**src/rtl/wf68k30l_exc_arbiter.sv**
```systemverilog
// Exception/interrupt arbiter: latches internal requests and a filtered IPL, picks one by fixed
// priority, runs the IACK vector fetch and presents vector plus VBR-relative address to the sequencer.
module wf68k30l_exc_arbiter #(
  parameter int NUM_SRC = 8,
  parameter int ADDR_W  = 32
) (
  input  logic                 i_clk,
  input  logic                 i_reset,
  input  logic [NUM_SRC-1:0]   i_exc_req,
  input  logic [8*NUM_SRC-1:0] i_exc_vec_tab,
  input  logic [2:0]           i_irq_level,
  input  logic [2:0]           i_sr_ipl,
  input  logic [ADDR_W-1:0]    i_vbr,
  input  logic                 i_take_rdy,
  output logic                 o_iack_req,
  output logic [2:0]           o_iack_lvl,
  input  logic                 i_iack_vec_valid,
  input  logic [7:0]           i_iack_vec,
  input  logic                 i_iack_autovec,
  input  logic                 i_iack_spurious,
  output logic                 o_exc_valid,
  output logic [7:0]           o_exc_vector,
  output logic [ADDR_W-1:0]    o_exc_addr,
  output logic                 o_exc_is_irq,
  output logic [2:0]           o_exc_irq_lvl,
  input  logic                 i_exc_ack,
  output logic [NUM_SRC-1:0]   o_pend
);

  localparam int SW = (NUM_SRC > 1) ? $clog2(NUM_SRC) : 1;

  typedef enum logic [1:0] {S_IDLE, S_IACK, S_PRESENT} state_t;

  state_t              r_state, w_state_nxt;
  logic [NUM_SRC-1:0]  r_pend, w_clr;
  logic [2:0]          r_ipl_s, r_ipl_q, w_ipl_q_nxt;
  logic                r_nmi, w_nmi_clr;
  logic                r_iack_req, w_iack_req_nxt;
  logic [2:0]          r_iack_lvl, w_iack_lvl_nxt;
  logic                r_exc_valid, w_valid_nxt;
  logic [7:0]          r_exc_vector, w_vec_nxt;
  logic [ADDR_W-1:0]   r_exc_addr, w_addr_nxt;
  logic                r_exc_is_irq, w_is_irq_nxt;
  logic [2:0]          r_exc_irq_lvl, w_irq_lvl_nxt;
  logic [SW-1:0]       r_src, w_src_nxt, w_sel_idx;
  logic [7:0]          w_sel_vec;
  logic                w_any_pend, w_irq_elig, w_iack_term;

  // Scan downwards so the lowest-index pending source wins.
  always_comb begin
    w_sel_idx = '0;
    w_sel_vec = '0;
    for (int i = NUM_SRC - 1; i >= 0; i--) begin
      if (r_pend[i]) begin
        w_sel_idx = SW'(i);
        w_sel_vec = i_exc_vec_tab[8*i +: 8];
      end
    end
  end

  assign w_any_pend  = |r_pend;
  assign w_irq_elig  = (r_ipl_q > i_sr_ipl) || r_nmi;
  assign w_iack_term = i_iack_spurious || i_iack_autovec || i_iack_vec_valid;
  assign w_ipl_q_nxt = (i_irq_level == r_ipl_s) ? i_irq_level : r_ipl_q;

  always_comb begin
    w_state_nxt    = r_state;
    w_iack_req_nxt = r_iack_req;
    w_iack_lvl_nxt = r_iack_lvl;
    w_valid_nxt    = r_exc_valid;
    w_vec_nxt      = r_exc_vector;
    w_is_irq_nxt   = r_exc_is_irq;
    w_irq_lvl_nxt  = r_exc_irq_lvl;
    w_src_nxt      = r_src;
    w_clr          = '0;
    w_nmi_clr      = 1'b0;
    unique case (r_state)
      S_IDLE: begin
        if (i_take_rdy && w_any_pend) begin
          w_vec_nxt     = w_sel_vec;
          w_is_irq_nxt  = 1'b0;
          w_irq_lvl_nxt = 3'd0;
          w_src_nxt     = w_sel_idx;
          w_valid_nxt   = 1'b1;
          w_state_nxt   = S_PRESENT;
        end else if (i_take_rdy && w_irq_elig) begin
          w_iack_req_nxt = 1'b1;
          w_iack_lvl_nxt = r_nmi ? 3'd7 : r_ipl_q;
          w_state_nxt    = S_IACK;
        end
      end
      S_IACK: begin
        if (w_iack_term) begin
          if (i_iack_spurious)     w_vec_nxt = 8'h18;
          else if (i_iack_autovec) w_vec_nxt = 8'h18 + {5'd0, r_iack_lvl};
          else                     w_vec_nxt = i_iack_vec;
          w_is_irq_nxt   = 1'b1;
          w_irq_lvl_nxt  = r_iack_lvl;
          w_iack_req_nxt = 1'b0;
          w_valid_nxt    = 1'b1;
          w_state_nxt    = S_PRESENT;
        end
      end
      S_PRESENT: begin
        if (i_exc_ack) begin
          w_valid_nxt = 1'b0;
          w_state_nxt = S_IDLE;
          if (r_exc_is_irq) begin
            w_nmi_clr = (r_exc_irq_lvl == 3'd7);
          end else begin
            for (int i = 0; i < NUM_SRC; i++) w_clr[i] = (r_src == SW'(i));
          end
        end
      end
      default: w_state_nxt = S_IDLE;
    endcase
  end

  // Address is only captured on a load, so a later VBR change leaves it untouched.
  assign w_addr_nxt = i_vbr + ADDR_W'({w_vec_nxt, 2'b00});

  always_ff @(posedge i_clk) begin
    if (i_reset) begin
      r_state       <= S_IDLE;
      r_pend        <= '0;
      r_ipl_s       <= '0;
      r_ipl_q       <= '0;
      r_nmi         <= 1'b0;
      r_iack_req    <= 1'b0;
      r_iack_lvl    <= '0;
      r_exc_valid   <= 1'b0;
      r_exc_vector  <= '0;
      r_exc_addr    <= '0;
      r_exc_is_irq  <= 1'b0;
      r_exc_irq_lvl <= '0;
      r_src         <= '0;
    end else begin
      r_state       <= w_state_nxt;
      r_pend        <= (r_pend & ~w_clr) | i_exc_req;
      r_ipl_s       <= i_irq_level;
      r_ipl_q       <= w_ipl_q_nxt;
      r_nmi         <= ((w_ipl_q_nxt == 3'd7) && (r_ipl_q != 3'd7)) || (r_nmi && !w_nmi_clr);
      r_iack_req    <= w_iack_req_nxt;
      r_iack_lvl    <= w_iack_lvl_nxt;
      r_exc_valid   <= w_valid_nxt;
      r_exc_vector  <= w_vec_nxt;
      r_exc_is_irq  <= w_is_irq_nxt;
      r_exc_irq_lvl <= w_irq_lvl_nxt;
      r_src         <= w_src_nxt;
      if (w_valid_nxt && !r_exc_valid) r_exc_addr <= w_addr_nxt;
    end
  end

  assign o_iack_req    = r_iack_req;
  assign o_iack_lvl    = r_iack_lvl;
  assign o_exc_valid   = r_exc_valid;
  assign o_exc_vector  = r_exc_vector;
  assign o_exc_addr    = r_exc_addr;
  assign o_exc_is_irq  = r_exc_is_irq;
  assign o_exc_irq_lvl = r_exc_irq_lvl;
  assign o_pend        = r_pend;

endmodule

```
**config.mk**
```make
export PLATFORM = ihp-sg13g2
export DESIGN_NAME = wf68k30l_exc_arbiter
export DESIGN_NICKNAME = d
export VERILOG_FILES = /design/src/rtl/wf68k30l_exc_arbiter.sv
export SDC_FILE = /design/constraint.sdc
export NUM_CORES = 1
export LEC_CHECK = 0
export ABC_AREA = 1
export BUFFER_PORTS_ARGS = -buffer_cell sg13g2_buf_2
export CORE_MARGIN = 24
export CORE_UTILIZATION = 25
export CTS_BUF_LIST = sg13g2_buf_4 sg13g2_buf_8
export DETAILED_ROUTE_END_ITERATION = 10
export PLACE_DENSITY_LB_ADDON = 0.12
export SYNTH_ARGS = -nofsm -noshare
export SYNTH_HDL_FRONTEND = slang
export SYNTH_SLANG_ARGS = --single-unit
```
**constraint.sdc**
```tcl
create_clock -name i_clk -period 8.8 [get_ports i_clk]
set_clock_uncertainty 0.2 [all_clocks]
set_input_delay 1.76 -clock i_clk [delete_from_list [all_inputs] [get_ports i_clk]]
set_output_delay 1.76 -clock i_clk [all_outputs]
set_load 0.005 [all_outputs]
```
* Yosys cells after proc, flatten, opt, wreduce, memory -nomap -nowiden
Cells that the tools add are included.
** Operators by class
- Reduce and logical (&&, ||, !) cells :: 20
- Bitwise gates (word level) :: 4
- $add $sub $neg :: 2
- Eq/ne operators :: 19
- Multiplexer cells :: 48
- $lt $le $gt $ge :: 1
** Operators with widths (number)
- two-way mux 8 bit :: 15
- two-way mux 3 bit :: 12
- adder 32 x 10 -> 32 bit :: 1
- == test 3 bit (second input constant) :: 6
- case mux 8 bit (2 select lines) :: 1
- two-way mux 1 bit :: 11
- != test 2 bit (second input constant) :: 5
- AND reduction 3 bit :: 3
- bitwise AND 8 bit :: 1
- two-way mux 2 bit :: 4
- inverter 8 bit :: 1
- bitwise OR 8 bit :: 1
- OR reduction 8 bit :: 1
- adder 5 x 3 -> 6 bit (first input constant) :: 1
- == test 3 x 2 -> 1 bit (second input constant) :: 2
- != test 3 bit (second input constant) :: 2
- case mux 2 bit (3 select lines) :: 1
- case mux 3 bit (2 select lines) :: 1
- logical AND 1 bit :: 5
- logical OR 1 bit :: 4
- case mux 1 bit (2 select lines) :: 2
- AND reduction 4 bit :: 1
- == test 3 x 1 -> 1 bit (second input constant) :: 1
- == test 3 bit :: 1
- other kinds (10) :: 11
** Word-level totals
- Output and inout bits :: 57
- Word-level logic and storage cells :: 107
- Input bits :: 125
- Flip-flop bits (word level) :: 69

* Longest topological paths before layout
Gate-level depths: netlist (run 1).
- Word-level depth :: 11
- Depth in mapped cells :: 27
- Mapped depth without buffers :: 27

* Worst setup path after synthesis (run 1)
Ideal clock, no wire load.
- Path type :: input -> register
- From :: in i_iack_autovec
- To :: reg r_exc_addr[29] (netlist: o_exc_addr[29])
- Arrival time :: 3.988 ns
- Path slack :: 4.487 ns
- Stages on the path :: 25
- Buffers on the path :: 2
- Cell sequence :: buf_4 nor2_2 inv_2 o21ai_1 buf_2 inv_2 nor2_2 a21oi_2 nand2_2 nand2b_2 nand2_2 nor2b_2 nor2b_1 nand2_2 nand3_1 nand2_2 nand2_2 nand2_2 nand4_1 nor3_2 nand4_1 nor3_2 nand2_1 xor2_1 a21oi_1
** Between the ends
- Word-level cells in the longest chain between the ends :: 5
- Elaborated cells between the ends (all ways) :: 10
- Those cells by class :: add/sub: 1; mux: 6; reduce/logical: 3
** Ends and longest elaborated chain
- start, declared :: RTL line 19 : input logic i_iack_autovec,
- two-way mux 8 bit or logical OR 1 bit (tied branches) :: RTL line 95, 63
- two-way mux 8 bit or logical OR 1 bit (tied branches) :: RTL line 94, 63
- two-way mux 8 bit or two-way mux 1 bit (tied branches) :: RTL line 93 : if (w_iack_term) begin
- case mux 8 bit (2 select lines) or case mux 1 bit (3 select lines) (tied branches) :: RTL line 77 : unique case (r_state)
- adder 32 x 10 -> 32 bit or logical AND 1 bit (tied branches) :: RTL line 120, 150
- end signal, assigned :: RTL line 150 : if (w_valid_nxt && !r_exc_valid) r_exc_addr <= w_addr_nxt;
- end, declared :: RTL line 42 : logic [ADDR_W-1:0] r_exc_addr, w_addr_nxt;
Several ways; a longest one is shown, not always the timed one.
A chain may end at the register's enable or synchronous reset.

* Worst setup path in the final report (run 1)
Same ends and word-level chain as after synthesis.

==> out/summary.txt, run 1 <==
Status -> complete, but fails checks
Failing checks -> max-fanout violations
Worst Hold Launch -> o_exc_addr[22]$_SDFFE_PP0P_
DR iter-0 viols -> 172
Maximum vdd drop -> 1290 µV
Slowest stage delay, CP -> 0.33 ns
Yosys warning count -> 1
GP Congestion -> 0.609
Fillcell total -> 2165
Final setup violation count -> 0
Post-DP HPWL -> 20400 µm
LEAKAGE -> 1.30 µW
Max_cap viols -> 0
Post-DRT Antenna Nets -> 0
Fin nets -> 980
Diodes inserted -> 0
CTS Buffer Depth -> 2
I/O Buffers -> 181
First drt pass iteration count -> 4
Largest net degree at the start of global routing -> 17
Die W -> 226 µm
Worst Path Max Fanout -> 8
Post-synthesis mux area share -> 0
Clock transition at path regs -> 0.03 ns
Share of cells above drive strength 1 -> 0.264
Synth Instances -> 584
Reg2reg start -> o_pend[5]$_SDFF_PP0_
Number of antenna violations at the first check in global routing -> 0
Post-synth cell types -> 32
Min Tclk post-route -> 4.73 ns
Number of setup buffers added after CTS -> 0
FF-to-FF setup slack -> 5.43 ns
Tapcells -> 0
Area Overhead vs Synth -> 32.6%
Worst EP arrival -> 4.64 ns
Mapped cell area -> 7900 µm²
Total CTS buffers -> 17
CTS Sinks -> 69
Setup TNS -> 0 ns
H-Tree Depth -> 4
Combinational family with the most area after synthesis -> simple AND/OR/NAND/NOR gates
Max Freq -> 0.211 GHz
Max-fanout violation count -> 1
CP delay by family, top -> simple AND/OR/NAND/NOR gates
Hold endpoint -> o_exc_addr[22]$_SDFFE_PP0P_
Clk root buf -> buf_8
Cells on Worst Hold Path -> 2
Hold WC Path Type -> flip-flop to flip-flop
Fin. max-slew vios -> 0
First-pass GRT wire length -> 35000 µm
Clk Latency, worst-skew pair -> 0.23 ns
RSZ-0062 raised after global routing -> false
Pin slew with the least headroom to its limit -> 0.327 ns
Synth Area per Inst -> 13.5 µm²
Worst setup SP type -> input port
Total grt overflow -> 0
Xor/xnor cell area share of the yosys netlist -> 0.0459
Worst path slowest cell -> nor3_2
Io pins -> 182
Worst r2r dst -> o_exc_addr[29]$_SDFFE_PP0P_
Levels on crit path -> 21
Rel. slew slack -> 0.870
CORE AREA -> 30900 µm²
Power Dens Cells -> 90.8 nW/µm²
Rows -> 46
Residual DRC -> 0
Initial core utilization -> 0.256
Critical path class -> input port to flip-flop
Aggregate global-route resource usage -> 0.0630
Post-CTS Hold Buffers -> 0
Hold_ws -> 0.111 ns
CP bufs+invs -> 4
Routed vias -> 4450
Post-synthesis compound-gate area fraction -> 0.216
Top FF cell, synth -> dfrbpq_1
Simple-Gate Fraction of Synth Area -> 0.231
Vias in the first global route -> 4813
Worst-path cell chain -> buf_2, nor2_2, inv_2, o21ai_1, inv_2, nor2_2, buf_1, a22oi_1, nand2b_2, or2_1, nand2b_1, nor2_1, nand2_2, nand2_2, nand4_1, nor3_2, nand4_1, nor3_2, nand2_1, xor2_1, a21oi_1
Via/cell ratio -> 5.15
Hold Vio Cnt, Final -> 0
Tcrit/Tclk final -> 0.538
Quantity of gates resized following cts -> 0
CP Capture Type -> flip-flop
R2R cell count -> 22
Per-cell routed wire length -> 27.5 µm
CTS tree -> built
Die ar. -> 51000 µm²
Die height -> 226 µm
Required @ worst endpoint -> 8.71 ns
Synthesis-stage register bit count -> 69
WL final -> 23800 µm
Seq/Total Area, Yosys -> 0.428
-- cells in the final DEF (no fill, tap or decap), types with 3 or more instances in the layout --
master,count
a221oi_1,8
nand2b_1,15
a21oi_1,72
xnor2_1,13
nand2_2,11
nand3_1,25
buf_8,17
nor2_1,46
nor3_2,3
a22oi_1,16
nor2_2,7
xor2_1,12
a21o_1,4
and2_1,8
inv_2,3
dfrbpq_1,69
o21ai_1,75
buf_1,27
nor3_1,12
inv_1,82
nor2b_1,10
nand2_1,66
buf_2,181
tiehi,69
nand4_1,4
-- state kept, by name, summed over array words and instances (netlist names), 3 cells and up --
register	count
r_ipl_s	3
o_exc_irq_lvl	3
o_pend	8
o_exc_vector	8
o_exc_addr	32
o_iack_lvl	3
r_ipl_q	3
r_src	3
-- worst max path at each step --
stage | from | to | slack [ns]
2_1_floorplan | i_iack_autovec | o_exc_addr[29]$_SDFFE_PP0P_ | 4.49
3_5_place_dp | i_iack_autovec | o_exc_addr[29]$_SDFFE_PP0P_ | 3.77
4_1_cts | i_iack_autovec | o_exc_addr[29]$_SDFFE_PP0P_ | 4.02
5_1_grt | i_iack_autovec | o_exc_addr[31]$_SDFFE_PP0P_ | 3.65
6_report | i_iack_autovec | o_exc_addr[29]$_SDFFE_PP0P_ | 4.07
3_3_place_gp | i_iack_autovec | o_exc_addr[29]$_SDFFE_PP0P_ | 3.89
-- routing by layer --
layer / share of wire / track usage / vias up / wire, µm
Metal1: - / - / 2488 / -
Metal2: 0.51 / 0.143 / 1933 / 12100
Metal3: 0.48 / 0.110 / 29 / 11500
Metal4: 0.0084 / 0.00231 / 0 / 200
Metal5: 0 / 0 / - / 0
-- Yosys cell counts (3+ instances only) --
library cell | count | area share
nor2_2 | 7 | 0.0096
buf_4 | 3 | 0.0055
nand2b_1 | 15 | 0.017
and2_1 | 8 | 0.0092
xnor2_1 | 13 | 0.024
buf_1 | 17 | 0.016
o21ai_1 | 75 | 0.086
nor3_1 | 12 | 0.014
a221oi_1 | 8 | 0.015
a21o_1 | 4 | 0.0064
xor2_1 | 12 | 0.022
nor2_1 | 46 | 0.042
inv_2 | 3 | 0.0028
inv_1 | 71 | 0.049
nor3_2 | 3 | 0.0062
nor2b_1 | 10 | 0.011
buf_2 | 3 | 0.0034
nand3_1 | 25 | 0.029
a21oi_1 | 72 | 0.083
nand2_1 | 66 | 0.061
nand2_2 | 11 | 0.015
dfrbpq_1 | 69 | 0.43
nand4_1 | 4 | 0.0055
a22oi_1 | 16 | 0.022
-- where the power goes --
| part | internal (µW) | total [µW] | switching [µW] |
|---|---|---|---|
| clock network | 144 | 242 | 96.4 |
| registers | 486 | 507 | 20.5 |
| logic | 86.3 | 203 | 117 |
-- worst register-to-register path: cells and delay by family, from the launching register on --
kind,cells,stage delay [ns]
compound gates,4,0.36
xor+xnor,1,0.12
buf+inv,2,0.39
flops,1,0.23
simple gates,15,1.97
-- cell families after synthesis --
family | Yosys count
AOI/OAI and AO/OA | 177
buffers and inverters | 98
DFF | 69
other | 1
xor gates and xnor gates | 25
and+or+nand+nor | 214
-- per-stage QoR --
stage	setup WS, ns	total power [µW]	utilization	std cells	area, µm²
finish	4.07	952	0.339	864	10500
global route	3.65	1010	0.339	864	10500
CTS	4.02	965	0.339	864	10500
detailed placement	3.77	719	0.324	836	10000
global placement	3.89	720	0.324	836	10000
floorplan	4.49	625	-	652	8400
-- layout make-up --
class	count	area [µm²]	area share
Sequential cell	69	3380	0.323
Timing Repair Buffer	208	1840	0.175
Clock inverter	11	59.9	0.00571
Multi-Input combinational cell	416	3890	0.371
Tie cell	69	501	0.0478
Inverter	74	408	0.0390
Clock buffer	17	401	0.0383
No activity file was read; power rests on OpenSTA's default activity.
==> inputs of run 2 (changes only) <==
clock period = 3.9 ns   (was 8.8 ns; I/O delays follow)
==> run 2 against run 1 <==
  * Die area unchanged
  * First-iteration DRC count down 19%
  * Register-to-register slack worse by 4.6 ns
  * Cell area up 0.35%
  * Routed wire length up 0.78%
  * The flow still finishes with violations (max-fanout violations)
  * Largest cell class unchanged
  * Core utilization up 0.12 points
  * Global-route usage about the same
==> out/summary.txt, run 2 (synthesis results as in run 1) <==
DR iter-0 viols -> 140 (was 172)
Tapcells -> 0 (unchanged)
Routed vias -> 4489 (was 4450)
Hold_ws -> 0.108 ns (was 0.111 ns)
Pin slew with the least headroom to its limit -> 0.289 ns (was 0.327 ns)
Diodes inserted -> 0 (unchanged)
Max_cap viols -> 0 (unchanged)
Setup ws final -> 0.452 ns (was 4.07 ns)
Fin nets -> 985 (was 980)
Commonest non-fill, non-tap cell in the layout -> buf_2 (unchanged)
Fin. max-slew vios -> 0 (unchanged)
Metal3 Wirelength -> 11600 µm (was 11500 µm)
Post-CTS Hold Buffers -> 0 (unchanged)
Worst setup SP type -> input port (unchanged)
Number of setup buffers added after CTS -> 0 (unchanged)
Die W -> 226 µm (unchanged)
Top cell by count, worst path -> nand2_2
Fillcell total -> 2150 (was 2165)
Largest net degree at the start of global routing -> 17 (unchanged)
Worst path slowest cell -> nor3_2 (unchanged)
Clock transition at path regs -> 0.03 ns (about the same)
Status -> complete, but fails checks (unchanged)
Power Dens Cells -> 205 nW/µm² (was 90.8 nW/µm²)
Required @ worst endpoint -> 3.81 ns (was 8.71 ns)
Hold Vio Cnt, Final -> 0 (unchanged)
Storage cell area -> 3380 µm² (unchanged)
First drt pass iteration count -> 4 (unchanged)
CORE AREA -> 30900 µm² (unchanged)
Post-DRT Antenna Nets -> 0 (unchanged)
Total grt overflow -> 0 (unchanged)
Metal4 WL post-DR -> 369 µm (was 200 µm)
Max-fanout violation count -> 1 (unchanged)
Number of antenna violations at the first check in global routing -> 0 (unchanged)
Final setup violation count -> 0 (unchanged)
Vias in the first global route -> 4815 (was 4813)
DP Worst Slack -> 0.134 ns (was 3.77 ns)
Slowest stage delay, CP -> 0.28 ns (was 0.33 ns)
First-pass GRT wire length -> 34500 µm (was 35000 µm)
WL final -> 24000 µm (was 23800 µm)
Area Overhead vs Synth -> 33.0% (was 32.6%)
Clk root buf -> buf_8 (unchanged)
Share of cells above drive strength 1 -> 0.262 (was 0.264)
CTS Sinks -> 69 (unchanged)
Final Power -> 2150 µW (was 952 µW)
Worst Hold Launch -> o_iack_req$_SDFFE_PP0P_ (was o_exc_addr[22]$_SDFFE_PP0P_)
Rows -> 46 (unchanged)
Critical path class -> input port to flip-flop (unchanged)
Io pins -> 182 (unchanged)
Max FFs per register -> 32 (unchanged)
Multi-input logic area -> 3890 µm² (unchanged)
Min Tclk post-route -> 3.45 ns
CP Capture Type -> flip-flop (unchanged)
Clk Latency, worst-skew pair -> 0.23 ns (about the same)
Via/cell ratio -> 5.17 (was 5.15)
Quantity of gates resized following cts -> 0 (unchanged)
Max Freq -> 0.290 GHz
Maximum vdd drop -> 2130 µV (was 1290 µV)
Residual DRC -> 0 (unchanged)
Final core occ -> 0.340 (was 0.339)
Total CTS buffers -> 17 (unchanged)
I/O Buffers -> 181 (unchanged)
Rel. slew slack -> 0.885 (was 0.870)
Worst Path Max Fanout -> 8 (unchanged)
Reg2reg start -> o_pend[5]$_SDFF_PP0_ (unchanged)
Die height -> 226 µm (unchanged)
CTS Buffer Depth -> 2 (unchanged)
Most frequent cells in the layout -> buf_2 (181), inv_1 (82), o21ai_1 (75) (unchanged)
Setup TNS -> 0 ns (unchanged)
H-Tree Depth -> 4 (unchanged)
Post-DP HPWL -> 20600 µm (was 20400 µm)
Die ar. -> 51000 µm² (unchanged)
Worst EP arrival -> 3.35 ns (was 4.64 ns)
LEAKAGE -> 1.30 µW (about the same)
Metal2 wire length -> 12000 µm (was 12100 µm)
CP startpoint -> i_iack_autovec (unchanged)
Tcrit/Tclk final -> 0.884
Failing checks -> max-fanout violations (unchanged)
CTS tree -> built (unchanged)
Per-cell routed wire length -> 27.6 µm (was 27.5 µm)
Initial core utilization -> 0.256 (unchanged)
Aggregate global-route resource usage -> 0.0626 (was 0.0630)
RSZ-0062 raised after global routing -> false (unchanged)
GP Congestion -> 0.610 (was 0.609)
Hold WC Path Type -> flip-flop to flip-flop (unchanged)
-- run 2: changes by cell type in the layout (fill, tap and decap cells not counted), sizes merged --
| cell | previous run | this run |
|---|---|---|
| buf | 225 | 230 |
-- run 2: path summary, 6_finish.rpt --
path                                 endpoint  slack, ns  depth (start not counted)
hold / removal        o_iack_req$_SDFFE_PP0P_       0.11                          2
setup reg to reg  o_exc_addr[27]$_SDFFE_PP0P_       0.78                         23
hold reg to reg       o_iack_req$_SDFFE_PP0P_       0.11                          2
setup / recovery  o_exc_addr[27]$_SDFFE_PP0P_       0.45                         25
-- run 2: stage by stage --
step	cells	cell area (µm²)
3_5_place_dp	841	10100
2_1_floorplan	652	8400
4_1_cts	869	10500
6_report	869	10500
5_1_grt	869	10500
3_3_place_gp	841	10100
-- run 2: worst max-delay path, delay by kind of cell --
kind	cells	cell delay (ns)
and+or+nand+nor	17	1.82
AOI/OAI and AO/OA	4	0.43
buffers and inverters	4	0.30
-- run 2: report_power, final --
part	switching, µW	internal, µW	total [µW]
Clock	222	325	549
Combinational	264	197	460
Sequential	46.9	1100	1140
-- run 2: layout make-up --
| type | instances | area share |
|---|---|---|
| flip-flops and latches | 69 | 0.321 |
| inverters | 74 | 0.0388 |
| multi-input cells | 416 | 0.370 |
| clock buffers | 17 | 0.0381 |
| clock inverters | 11 | 0.00569 |
| repair buffers | 213 | 0.178 |
| tie cells | 69 | 0.0476 |
-- run 2: layer usage --
layer   GRT usage  vias up  part of all wire
Metal4    0.00257        0             0.015
Metal5          0        -                 0
Metal1          -     2485                 -
Metal3      0.112       42              0.48
Metal2      0.139     1962              0.50
==> inputs of run 3 (changes only) <==
PLACE_DENSITY = 0.44   (was unset)
PLACE_DENSITY_LB_ADDON = unset   (was 0.12)
==> run 3 against run 2 <==
  * The run still ends with max-fanout violations unresolved
  * Cell count down 0.23%
  * Combinational power is essentially flat
  * Cell area barely moved
  * Sequential power is essentially flat
  * Critical path type unchanged
  * Largest cell class unchanged
  * Largest power group unchanged
  * Highest routed layer unchanged
==> out/summary.txt, run 3 (synthesis results as in run 1) <==
Status -> complete, but fails checks (unchanged)
Failing checks -> max-fanout violations (unchanged)
Metal4 Use GR -> 0 (was 0.00257)
Clock transition at path regs -> 0.03 ns (about the same)
Power Dens Cells -> 204 nW/µm² (was 205 nW/µm²)
Setup ws final -> 0.381 ns (was 0.452 ns)
Hold Vio Cnt, Final -> 0 (unchanged)
Critical path class -> input port to flip-flop (unchanged)
Final setup violation count -> 0 (unchanged)
Total CTS buffers -> 17 (unchanged)
Area Overhead vs Synth -> 33.1% (was 33.0%)
Die height -> 226 µm (unchanged)
GR Util Metal2 -> 0.145 (was 0.139)
LEAKAGE -> 1.31 µW (was 1.30 µW)
Pin slew with the least headroom to its limit -> 0.355 ns (was 0.289 ns)
Number of antenna violations at the first check in global routing -> 0 (unchanged)
Total grt overflow -> 0 (unchanged)
DP Worst Slack -> -0.00420 ns (was 0.134 ns)
Max FFs per register -> 32 (unchanged)
I/O Buffers -> 181 (unchanged)
First-pass GRT wire length -> 35400 µm (was 34500 µm)
Clock power share -> 0.253 (was 0.255)
GRT Max-Usage Layer -> Metal2 (unchanged)
Worst Path Max Fanout -> 8 (unchanged)
WL final -> 24400 µm (was 24000 µm)
Io pins -> 182 (unchanged)
Final Power -> 2150 µW (about the same)
Most frequent cells in the layout -> buf_2 (182), inv_1 (82), o21ai_1 (75) (was buf_2 (181), inv_1 (82), o21ai_1 (75))
Die ar. -> 51000 µm² (unchanged)
Tapcells -> 0 (unchanged)
Fin. max-slew vios -> 0 (unchanged)
Rows -> 46 (unchanged)
Max_cap viols -> 0 (unchanged)
CP Capture Type -> flip-flop (unchanged)
Clk Latency, worst-skew pair -> 0.23 ns (about the same)
Commonest non-fill, non-tap cell in the layout -> buf_2 (unchanged)
CTS tree -> built (unchanged)
Share of cells above drive strength 1 -> 0.265 (was 0.262)
Metal3 GRT Util -> 0.113 (was 0.112)
Sequential power share -> 0.532 (was 0.531)
Cell internal pwr -> 1620 µW (about the same)
Aggregate global-route resource usage -> 0.0637 (was 0.0626)
Required @ worst endpoint -> 3.81 ns (about the same)
CORE AREA -> 30900 µm² (unchanged)
CTS Sinks -> 69 (unchanged)
Slowest stage delay, CP -> 0.26 ns (was 0.28 ns)
Sw Pwr -> 529 µW (was 533 µW)
Residual DRC -> 0 (unchanged)
RSZ-0062 raised after global routing -> false (unchanged)
Logic pwr share -> 0.214 (about the same)
CTS Buffer Depth -> 2 (unchanged)
Top cell by count, worst path -> nand2_2 (unchanged)
CP delay by family, top -> simple AND/OR/NAND/NOR gates (unchanged)
Post-DRT Antenna Nets -> 0 (unchanged)
DR iter-0 viols -> 192 (was 140)
Per-cell routed wire length -> 28.1 µm (was 27.6 µm)
Min Tclk post-route -> 3.52 ns (was 3.45 ns)
Worst path slowest cell -> o21ai_1 (was nor3_2)
Clk root buf -> buf_8 (unchanged)
Max-fanout violation count -> 1 (unchanged)
Diodes inserted -> 0 (unchanged)
Tcrit/Tclk final -> 0.902 (was 0.884)
Final core occ -> 0.341 (was 0.340)
Die W -> 226 µm (unchanged)
Vias in the first global route -> 4876 (was 4815)
First drt pass iteration count -> 6 (was 4)
Routed vias -> 4568 (was 4489)
Largest net degree at the start of global routing -> 17 (unchanged)
Initial core utilization -> 0.256 (unchanged)
Max Freq -> 0.284 GHz (was 0.290 GHz)
Maximum vdd drop -> 3580 µV (was 2130 µV)
Hold WC Path Type -> flip-flop to flip-flop (unchanged)
Rel. slew slack -> 0.859 (was 0.885)
GP Congestion -> 0.619 (was 0.610)
H-Tree Depth -> 4 (unchanged)
CP bufs+invs -> 5 (was 4)
Post-DP HPWL -> 21100 µm (was 20600 µm)
Net Sw Frac -> 0.246 (was 0.247)
Worst EP arrival -> 3.43 ns (was 3.35 ns)
Worst setup SP type -> input port (unchanged)
Fin nets -> 983 (was 985)
Via/cell ratio -> 5.27 (was 5.17)
==> run 3: changes by cell type in the layout (fill, tap and decap cells not counted) <==
cell	delta
buf_8	+1
buf_1	-4
buf_2	+1
==> run 3: final timing paths <==
kind / startpoint / to / slack (ns) / cells past startpoint
max: i_iack_autovec / o_exc_addr[27]$_SDFFE_PP0P_ / 0.38 / 26
min: r_src[2]$_SDFFE_PP0P_ / r_src[2]$_SDFFE_PP0P_ / 0.11 / 2
max reg2reg: o_pend[6]$_SDFF_PP0_ / o_exc_addr[27]$_SDFFE_PP0P_ / 0.76 / 28
min reg2reg: r_src[2]$_SDFFE_PP0P_ / r_src[2]$_SDFFE_PP0P_ / 0.11 / 2
==> run 3: worst min-delay path, stage by stage, from the launching register on <==
cell and delay [ns]:
dfrbpq_1 0.17, inv_1 0.04, a21oi_1 0.06
==> run 3: power groups by stage <==
| stage | Clock [µW] | Combinational (µW) | Sequential (µW) |
|---|---|---|---|
| floorplan | 0 | 269 | 1140 |
| global placement | 0 | 463 | 1150 |
| detailed placement | 0 | 468 | 1160 |
| CTS | 561 | 470 | 1150 |
| global route | 590 | 524 | 1160 |
| finish | 544 | 461 | 1140 |
==> run 3: stage by stage <==
stage          hold WS (ns)  cells  instance area, µm²  setup TNS, ns
5_1_grt               0.127    867               10500              0
3_3_place_gp          0.103    838               10000              0
6_report              0.111    867               10500              0
2_1_floorplan        0.0838    652                8400              0
3_5_place_dp          0.110    838               10000       -0.00420
4_1_cts               0.119    866               10500              0
==> run 3: routing by layer <==
layer	up-vias	wire length, µm
Metal3	53	12000
Metal5	-	0
Metal4	0	588
Metal2	2031	11800
Metal1	2484	-
==> run 3: final cells by class <==
cell class                 count  area, µm²
fill                        2120      20400
tie                           69        501
clock buffer                  17        401
multi-input combinational    416       3890
inverter                      74        408
timing repair buffer         211       1880
sequential                    69       3380
clock inverter                11       59.9
==> run 3: repair_timing <==
| action | CTS | global route |
|---|---|---|
| hold buffers | 0 | 0 |
| setup buffers | 0 | 1 |
| gates resized for setup | 0 | 0 |
| setup endpoints to repair | 0 | 6 |
| endpoints found under the hold margin | 0 | 0 |
